==> src/rtl/combo_input_engine.sv <==
// combo_input_engine: history-buffer combo recogniser that turns direction/attack edges into move requests.
// Optional COMBO_MIRROR_EN: swap left/right codes for a left-facing fighter. Rev 1.0
`default_nettype none

module combo_input_engine #(
  parameter int NUM_COMBOS = 2,
  parameter int MAX_LEN    = 8,
  parameter int TIMEOUT    = 10_000_000,
  parameter int MOVE_W     = $clog2(NUM_COMBOS + 2)
) (
  input  logic                          clk,
  input  logic                          rst_n,
  input  logic                          up,
  input  logic                          down,
  input  logic                          left,
  input  logic                          right,
  input  logic                          attack,
  input  logic                          can_attack,
  input  logic                          facing_left,
  input  logic [NUM_COMBOS*MAX_LEN*2-1:0] combo_seq,
  input  logic [NUM_COMBOS*4-1:0]       combo_len,
  output logic                          move_valid,
  output logic [MOVE_W-1:0]             move_code,
  output logic [3:0]                    hist_count
);

  localparam int c_tmr_w = (TIMEOUT > 2) ? $clog2(TIMEOUT) : 1;
  localparam int c_idx_w = $clog2(MAX_LEN);
  localparam logic [c_tmr_w-1:0] c_tmr_last = c_tmr_w'(TIMEOUT - 2);

  logic [3:0]          r_prev_dir;
  logic                r_prev_atk;
  logic [1:0]          r_hist [MAX_LEN];
  logic [3:0]          r_count;
  logic [c_tmr_w-1:0]  r_timer;
  logic                r_move_valid;
  logic [MOVE_W-1:0]   r_move_code;

  logic [3:0]          w_dir_lvl;
  logic [3:0]          w_dir_rise;
  logic                w_atk_rise;
  logic                w_push;
  logic [1:0]          w_code;
  logic [MOVE_W-1:0]   w_match_code;
  int                  w_len;
  logic                w_hit;

  assign w_dir_lvl  = {right, left, down, up};
  assign w_dir_rise = w_dir_lvl & ~r_prev_dir;
  assign w_atk_rise = attack & ~r_prev_atk;
  assign w_push     = |w_dir_rise;

  always_comb begin
    w_code = 2'd3;
    if (w_dir_rise[0])      w_code = 2'd0;
    else if (w_dir_rise[1]) w_code = 2'd1;
    else if (w_dir_rise[2]) w_code = 2'd2;
`ifdef COMBO_MIRROR_EN
    if (facing_left && w_code[1]) w_code[0] = ~w_code[0];
`endif
  end

`ifndef COMBO_MIRROR_EN
  logic w_unused_facing;
  assign w_unused_facing = facing_left;
`endif

  // r_hist[0] is the newest entry, so combo step i lines up with r_hist[len-1-i].
  always_comb begin
    w_match_code = MOVE_W'(1);
    w_len        = 0;
    w_hit        = 1'b0;
    for (int k = 0; k < NUM_COMBOS; k++) begin
      w_len = int'(combo_len[k*4 +: 4]);
      w_hit = (w_len != 0) && (w_len <= int'(r_count)) && (w_len <= MAX_LEN);
      for (int i = 0; i < MAX_LEN; i++) begin
        if (w_hit && (i < w_len)) begin
          if (combo_seq[(k*MAX_LEN + i)*2 +: 2] != r_hist[c_idx_w'(w_len - 1 - i)])
            w_hit = 1'b0;
        end
      end
      if (w_hit) w_match_code = MOVE_W'(k + 2);
    end
  end

  always_ff @(posedge clk or negedge rst_n) begin
    if (!rst_n) begin
      r_prev_dir   <= '0;
      r_prev_atk   <= 1'b0;
      r_count      <= '0;
      r_timer      <= '0;
      r_move_valid <= 1'b0;
      r_move_code  <= '0;
      for (int i = 0; i < MAX_LEN; i++) r_hist[i] <= 2'd0;
    end else begin
      r_prev_dir   <= w_dir_lvl;
      r_prev_atk   <= attack;
      r_move_valid <= 1'b0;
      r_move_code  <= '0;
      if (w_atk_rise) begin
        if (can_attack) begin
          r_move_valid <= 1'b1;
          r_move_code  <= w_match_code;
        end
        r_count <= '0;
        r_timer <= '0;
      end else if (w_push) begin
        r_hist[0] <= w_code;
        for (int i = 1; i < MAX_LEN; i++) r_hist[i] <= r_hist[i-1];
        if (r_count < 4'(MAX_LEN)) r_count <= r_count + 4'd1;
        r_timer <= '0;
      end else if (r_count != 4'd0) begin
        if (r_timer == c_tmr_last) begin
          r_count <= '0;
          r_timer <= '0;
        end else begin
          r_timer <= r_timer + 1'b1;
        end
      end
    end
  end

  assign move_valid = r_move_valid;
  assign move_code  = r_move_code;
  assign hist_count = r_count;

endmodule

`default_nettype wire

==> config.mk <==
export PLATFORM = asap7
export DESIGN_NAME = combo_input_engine
export DESIGN_NICKNAME = d
export VERILOG_FILES = /design/src/rtl/combo_input_engine.sv
export SDC_FILE = /design/constraint.sdc
export NUM_CORES = 1
export LEC_CHECK = 0
export BUFFER_PORTS_ARGS = -buffer_cell BUFx2_ASAP7_75t_R
export CAP_MARGIN = 5
export CORE_MARGIN = 2.5
export CORE_UTILIZATION = 36
export CORNER = TC
export DETAILED_ROUTE_END_ITERATION = 7
export HOLD_SLACK_MARGIN = 2.0
export SLEW_MARGIN = 40
export SYNTH_ARGS = -nofsm -noshare
export SYNTH_HDL_FRONTEND = slang
export SYNTH_SLANG_ARGS = --single-unit
==> constraint.sdc <==
# times in ps, capacitances in fF
create_clock -name clk -period 470 [get_ports clk]
set_input_delay 70.5 -clock clk [delete_from_list [all_inputs] [get_ports clk]]
set_output_delay 70.5 -clock clk [all_outputs]
set_load 0.5 [all_outputs]
==> impl_metrics.toml, run 1 <==
[global_route]
grt_util_all_layers = 0.0529
grt_pass1_vias = 5059
grt_pass1_wl_mm = 2.55
grt-ovfl-total = 0
grt_max_degree = 53

[setup_path]
worstPathRequired_ps = 515
worst_setup_path_end_kind = "register"
path_class = "register to register"
cp_slowest_cell = "DFFASRHQNx1"
worst_setup_path_start_kind = "register"
path_cells = "OR3x1 -> OR4x1 -> OR3x1 -> OR5x1 -> OR3x1 -> OR2x2 -> XOR2x2 -> AND2x4"
path_max_fanout = 5
cp_slowest_stage_delay_ps = 82
worst_ep_arrival_time_ps = 465
crit_top_cell = "OR3x1"

[routing]
drc = 0
detail_route.wl_per_cell_um = 2.18
wl_mm = 1.63
drtAntennaViolNets = 0
routedLengthm2_um = 602
first_pass_iters = 4
dr_wl_m4_um = 125
vias = 5551
m3_length_um = 821
drtIter0Drc = 171
via_per_inst = 7.42

[power_and_ir_drop]
p_per_area_mw_per_mm2 = 5740
p_comb_frac = 0.573
clkPwrFrac = 0.148
max-vdd-ir-drop_uv = 1670
p_sw_mw = 0.189
p_int_mw = 0.275
power_frac_seq = 0.279
fin_total_pwr_mw = 0.463
p_leak_nw = 56.3
swShare = 0.407

[floorplan]
ios = 56
die_x_um = 19.0
dieArea_um2 = 362
initial_core_util = 0.369
die_y_um = 19.0
num_rows = 51
coreArea_um2 = 192

[sta]
setup-violations-final = 0
period_share = 0.894
period_needed_ps = 420
finalHoldViolCount = 0
fin_worst_skew_ps = 5.05
slew_violations = 0
setup-tns-final_ps = 0
tightest_slew_ps = 144
rsz0062_at_grt = "no"
timing.fmax_ghz = 2.38
slew_headroom = 0.551
setup_ws_ps = 49.6

[place]
dpl.hpwl_mm = 1.28
finalWeightedCongestion = 0.557
port_buffers = 54
dp_slack_ps = 44.0

[cts]
clk_latency_ps = 60
ctsLongestPathBuffers = 2
ctsResizeCount = 0
cts_made_buffers = 5
root_buffer = "BUFx4"
htree_num_levels = 2
clk_pin_slew_ps = 32
cts_tree = "done"
cts.sink_count = 52

[logic_synthesis]
ys_seq_area_frac = 0.279
synth_top_cell_by_area = "DFFASRHQNx1"
synth_area_um2 = 70.7
synth.area.top_cells = "DFFASRHQNx1 28%, XNOR2x2 9.3%, NAND2x1 7.3%"
syn_inst = 541
synthArstFlopShare = 1.00
synth_top_cell_area_share = 0.279
ys_ff_latch = 52
ys_types = 37
yosysWarnings = 1
avgSynthCellArea_um2 = 0.131
ys.flop_type = "DFFASRHQNx1"

[layout]
diodes = 0
drive_above_1_share = 0.393
final_nets = 694
area_growth_pct = 14.1
nFillCells = 1007

[outcome]
outcome = "finished, final reports clean"

[worst_hold_path]
holdCritPathClass = "input pin to register"

[flow_run]
cap_violations = 0
-- registers in the layout, indices dropped and copies added (netlist names) --
register    cells
move_code       2
move_valid      1
r_prev_dir      4
r_hist         16
r_timer        24
r_prev_atk      1
hist_count      4
-- power by group through the flow --
stage	Combinational [mW]	Sequential (mW)	Clock, mW
after CTS	0.264	0.129	0.0689
final	0.266	0.129	0.0684
after global routing	0.278	0.131	0.0730
after global placement	0.260	0.132	0
after detailed placement	0.263	0.133	0
after floorplan	0.225	0.129	0
-- repair_timing --
| action | 4_1_cts | 5_1_grt |
|---|---|---|
| setup buffers | 0 | 0 |
| hold buffers | 0 | 1 |
| endpoints found under the hold margin | 0 | 2 |
-- cell usage after synthesis, types with 4 or more instances --
cell	number
BUFx2	26
DFFASRHQNx1	52
AND4x1	6
AOI21x1	17
OR3x1	15
OR5x1	4
NAND2x1	59
OA211x2	17
AO21x1	33
AO221x1	14
OR4x1	6
XNOR2x2	41
OA21x2	47
NOR2x1	16
INVx1	37
AOI211x1	5
OR2x2	11
OAI21x1	12
XOR2x2	13
AND3x1	22
AO32x1	12
AOI22x1	8
AO22x1	18
AND2x2	30
-- layout by cell type, fill, tap and decap left out, drive strengths merged, types with 15 or more instances in the layout --
master	synthesis	final
AO21	33	33
AOI21	17	17
OR3	15	15
NAND2	59	59
AND2	31	31
OA211	17	17
XNOR2	41	41
AND3	23	23
DFFASRHQN	52	52
OA21	47	47
AO22	18	18
BUF	29	81
NOR2	16	16
TIEHI	1	52
INV	37	39
-- worst max-delay path: cells and delay by family (launching register included) --
family | cells | cell delay [ps]
XOR/XNOR | 1 | 37
flip-flops | 1 | 82
AND/OR/NAND/NOR | 7 | 283
-- area by class of cell --
cell class	instances	area, um2	share of cell area
clock buffer	6	0.583	0.00722
clock inverter	2	0.190	0.00235
inverter	37	1.62	0.0200
multi-input combinational	422	47.0	0.583
sequential	52	19.7	0.244
tap	102	2.97	0.0368
tie	52	2.27	0.0282
timing repair buffer	75	6.36	0.0787
-- per-stage QoR --
step | hold WS, ps | instance area, um2 | util | instances
3_5_place_dp | 72.2 | 79.3 | 0.413 | 737
5_1_grt | 4.75 | 80.7 | 0.421 | 748
2_1_floorplan | 49.3 | 73.0 | - | 592
4_1_cts | 7.38 | 80.0 | 0.417 | 745
3_3_place_gp | 70.4 | 79.2 | 0.413 | 737
6_report | 8.02 | 80.7 | 0.421 | 748
-- cells by family after synthesis --
family                     count (synthesis)  synth area share
other                                      1          0.000618
and+or+nand+nor                          177             0.230
xor gates and xnor gates                  54             0.122
DFF                                       52             0.279
adders and majority gates                  3           0.00556
AOI/OAI and AO/OA                        188             0.307
buffers and inverters                     66            0.0559
-- metal layers --
metal,vias up,global-route usage
M3,300,0.111
M5,2,0.0172
M1,2097,-
M7,-,0
M2,3106,0.114
M4,46,0.0128
M6,0,0
-- final timing paths --
kind / startpoint / slack, ps / endpoint / depth (start not counted)
max: r_timer[11] / 50 / r_timer[22] / 8
min: down / 8 / r_prev_dir[1] / 1
max reg2reg: r_timer[11] / 50 / r_timer[22] / 8
min reg2reg: r_timer[6] / 71 / r_timer[6] / 2
min in group asynchronous: rst_n / 11 / r_hist[0] / 2
max in group asynchronous: rst_n / 373 / r_prev_dir[2] / 4
No activity file was read; power rests on OpenSTA's default activity.
==> run 2, diff against run 1 <==
- CORE_ASPECT_RATIO: default -> 1.1
==> run 2 against run 1 <==
Cell area down 0.85%. Global-route usage about the same. Count of clock-buffer cells in the layout unchanged. Setup slack better by 5.0 ps. Critical path type unchanged.
==> impl_metrics.toml, run 2 (same netlist as run 1, synthesis figures left out) <==
[outcome]
outcome = "finished, final reports clean"

[setup_path]
cp_slowest_stage_delay_ps = 81
ff2ff_path_depth = 8
worst_setup_path_start_kind = "register"
r2r_slack_ps = 55
worst_setup_path_end_kind = "register"
crit_cells = 8
path_cells = "OR3x1 -> OR4x1 -> OR3x1 -> OR5x1 -> OR3x1 -> OR2x2 -> XOR2x2 -> AND2x4"
cp_num_buf_inv = 0
worst_ep_arrival_time_ps = 461
cp_slowest_cell = "DFFASRHQNx1"
r2r_end = "r_timer[22]"
setup.worst_path.start = "r_timer[11]"
path_max_fanout = 5
worstPathRequired_ps = 516
r2r-start = "r_timer[11]"
path_class = "register to register"
crit_top_cell = "OR3x1"
critical-path-top-delay-family = "simple AND/OR/NAND/NOR gates"

[layout]
regMostFlops = "r_timer"
diodes = 0
drive_above_1_share = 0.386
largest_register_ffs = 24
reg_top3 = "r_timer (24), r_hist (16)"
area_growth_pct = 13.2
final_cell_mix = "59 x NAND2x1, 53 x BUFx2, 52 x DFFASRHQNx1, 52 x TIEHIx1, 47 x OA21x2"
fin_util = 0.421
final_nets = 686
finish.instance_area_um2 = 80.1
final_common_cell = "NAND2x1"

[cts]
clk_latency_ps = 61
ctsLongestPathBuffers = 2
cts_tree = "done"
ctsResizeCount = 0
cts.sink_count = 52
ctsHoldBuffers = 0
cts_setup_buffers = 0
htree_num_levels = 2
cts_made_buffers = 5
root_buffer = "BUFx4"
clk_pin_slew_ps = 31

[worst_hold_path]
holdPathEnd = "r_prev_dir[1]"
min_from = "down"
holdCritPathClass = "input pin to register"
worstHoldPathCells = 1

[routing]
vias = 5409
wl_mm = 1.63
drtAntennaViolNets = 0
via_per_inst = 7.27
drtIter0Drc = 163
drc = 0
detail_route.wl_per_cell_um = 2.19
first_pass_iters = 4

[sta]
period_needed_ps = 415
slew_headroom = 0.436
finalHoldViolCount = 0
setup-violations-final = 0
fin_worst_skew_ps = 4.41
setup-tns-final_ps = 0
rsz0062_at_grt = "no"
tightest_slew_ps = 181
timing.hold.ws_ps = 7.31
slew_violations = 0
period_share = 0.884
timing.fmax_ghz = 2.41

[floorplan]
initial_core_util = 0.372
coreArea_um2 = 190
die_y_um = 19.7
num_rows = 53
dieArea_um2 = 362
die_x_um = 18.4
ios = 56

[flow_run]
cap_violations = 0

[global_route]
grt-ovfl-total = 0
grt_pass1_wl_mm = 2.50
grt_pass1_vias = 4970
grt_util_all_layers = 0.0526
grt_max_degree = 53

[place]
dpl.hpwl_mm = 1.31
finalWeightedCongestion = 0.533
port_buffers = 54
placed_area_um2 = 78.9

[power_and_ir_drop]
p_leak_nw = 55.0
max-vdd-ir-drop_uv = 1670
p_per_area_mw_per_mm2 = 5870
fin_total_pwr_mw = 0.470
[run 2: worst max path at each step]
stage / end / slack [ps]
CTS: r_timer[22] / 56
floorplan: r_timer[22] / 62
detailed placement: r_timer[22] / 43
finish: r_timer[22] / 55
global placement: r_timer[22] / 45
global route: r_timer[22] / 45
[run 2: through the flow]
stage	setup slack [ps]	std cells
after CTS	55.5	744
after floorplan	62.5	592
after global routing	44.6	744
after detailed placement	43.1	736
final	54.6	744
after global placement	45.4	736
[run 2: layout make-up]
class / instances / area (um2)
clock inverter: 2 / 0.408
inverter: 37 / 1.62
multi-input combinational: 422 / 47.0
fill: 988 / 110
clock buffer: 6 / 0.714
tap: 106 / 3.09
tie: 52 / 2.27
timing repair buffer: 67 / 5.21
sequential: 52 / 19.7
[run 2: report_power, final]
part / total, mW / internal, mW / switching [mW]
clock network: 0.0779 / 0.0310 / 0.0469
logic: 0.263 / 0.137 / 0.126
registers: 0.129 / 0.111 / 0.0172
total: 0.470 / 0.279 / 0.190
[run 2: per-layer routing]
layer | global-route usage | up-vias | wire, um
M4 | 0.0152 | 35 | 131
M2 | 0.110 | 3046 | 593
M5 | 0.0151 | 0 | 62
M7 | 0 | - | 0
M1 | - | 2081 | -
M6 | 0 | 0 | 0
M3 | 0.113 | 247 | 839
==> run 3, diff against run 2 <==
- CORE_UTILIZATION: 36 -> 60
- PLACE_DENSITY: default -> 0.83
==> run 3 against run 2 <==
Sequential power about the same. Worst hold slack improved by 2.8 ps. Via count increased by 0.28%. Power decreased by 0.98%. Critical path depth increased by 1. Critical path type unchanged. Largest cell class unchanged.
==> impl_metrics.toml, run 3 (same netlist as run 1, synthesis figures left out) <==
[floorplan]
num_rows = 41
ios = 56
dieArea_um2 = 252
initial_core_util = 0.620
die_y_um = 16.4
coreArea_um2 = 114
die_x_um = 15.4

[sta]
period_share = 0.891
rsz0062_at_grt = "no"
timing.fmax_ghz = 2.39
setup-tns-final_ps = 0
fin_worst_skew_ps = 4.94
finalHoldViolCount = 0
setup-violations-final = 0
period_needed_ps = 419
slew_violations = 0
slew_headroom = 0.438
tightest_slew_ps = 180

[layout]
drive_above_1_share = 0.386
regMostFlops = "r_timer"
reg_top3 = "r_timer (24), r_hist (16)"
fin_util = 0.692
diodes = 0
area_growth_pct = 11.7
final_common_cell = "NAND2x1"
regArea_um2 = 19.7
nFillCells = 621
final_cell_mix = "59 x NAND2x1, 53 x BUFx2, 52 x DFFASRHQNx1, 52 x TIEHIx1, 47 x OA21x2"
largest_register_ffs = 24
final_nets = 686
finish.instance_area_um2 = 79.1
multi_input_comb_area_um2 = 47.0

[cts]
ctsResizeCount = 0
clk_latency_ps = 60
root_buffer = "BUFx4"
cts_setup_buffers = 0
clk_pin_slew_ps = 31
cts_made_buffers = 5
cts.sink_count = 52
htree_num_levels = 2
cts_tree = "done"
ctsLongestPathBuffers = 2
ctsHoldBuffers = 0

[setup_path]
worst_setup_path_start_kind = "register"
worst_setup_path_end_kind = "register"
crit_path_end = "r_timer[22]"
r2r-start = "hist_count[2]"
r2r_slack_ps = 51
cp_slowest_stage_delay_ps = 67
path_cells = "AND4x2 -> AND5x2 -> OR2x6 -> OR3x1 -> OR5x1 -> OR3x1 -> OR2x2 -> XOR2x2 -> AND2x4"
path_max_fanout = 5
worstPathRequired_ps = 513
setup.worst_path.start = "hist_count[2]"
ff2ff_path_depth = 9
path_class = "register to register"
worst_ep_arrival_time_ps = 462
cp_slowest_cell = "DFFASRHQNx1"
crit_top_cell = "OR3x1"
r2r_end = "r_timer[22]"

[power_and_ir_drop]
swShare = 0.401
p_int_mw = 0.278
clkPwrFrac = 0.160
p_leak_nw = 54.8
p_per_area_mw_per_mm2 = 5880
p_comb_frac = 0.562
power_frac_seq = 0.279
p_sw_mw = 0.187
fin_total_pwr_mw = 0.465
max-vdd-ir-drop_uv = 2730

[global_route]
grt_util_all_layers = 0.0716
grt_pass1_wl_mm = 2.40
grt_pass1_vias = 5076
grt-ovfl-total = 0
grt_max_degree = 53

[routing]
drtIter0Drc = 174
via_per_inst = 7.53
detail_route.wl_per_cell_um = 2.11
first_pass_iters = 4
drtAntennaViolNets = 0
vias = 5424
wl_mm = 1.52
drc = 0

[worst_hold_path]
holdCritPathClass = "input pin to register"

[place]
port_buffers = 54
placed_area_um2 = 78.2
finalWeightedCongestion = 0.623
dpl.hpwl_mm = 1.20

[flow_run]
cap_violations = 0

[outcome]
outcome = "finished, final reports clean"
[run 3: worst min-delay path by stage]
stage	endpoint	slack, ps	cells after the start	startpoint
floorplan	hist_count[0]	49	0	rst_n
global placement	r_timer[6]	70	2	r_timer[6]
detailed placement	r_timer[6]	72	2	r_timer[6]
CTS	r_prev_dir[1]	9	1	down
global route	r_prev_dir[1]	7	1	down
finish	r_prev_dir[1]	10	1	down
[run 3: routing by layer]
metal	vias up	wire, um	track usage
M1	2081	-	-
M2	2943	493	0.144
M3	348	802	0.160
M4	52	143	0.0166
M5	0	82	0.0244
M6	0	0	0
M7	-	0	0
[run 3: cell type report]
class                   instances  area share
inverters                      37      0.0205
clock buffers                   6     0.00904
clock inverters                 2     0.00203
well taps                      82      0.0302
tie cells                      52      0.0288
multi-input cells             422       0.595
flip-flops and latches         52       0.249
repair buffers                 67      0.0651
[run 3: metrics by stage]
step / setup WS, ps / cells / hold WS (ps)
after floorplan: 62.5 / 592 / 49.3
after global placement: 41.3 / 712 / 70.5
after detailed placement: 39.1 / 712 / 72.4
after CTS: 52.0 / 720 / 8.76
after global routing: 41.5 / 720 / 6.50
final: 51.5 / 720 / 10.1
[run 3: power by group through the flow]
stage                     clock network (mW)  logic [mW]  registers, mW
final                                 0.0743       0.261          0.130
after global routing                  0.0778       0.272          0.131
after CTS                             0.0743       0.260          0.129
after detailed placement                   0       0.259          0.133
after global placement                     0       0.255          0.132
after floorplan                            0       0.225          0.129
[run 3: critical path: cells and delay by family (launching register included)]
kind | cells | cell delay (ps)
DFF | 1 | 67
xor gates and xnor gates | 1 | 37
and+or+nand+nor | 8 | 296
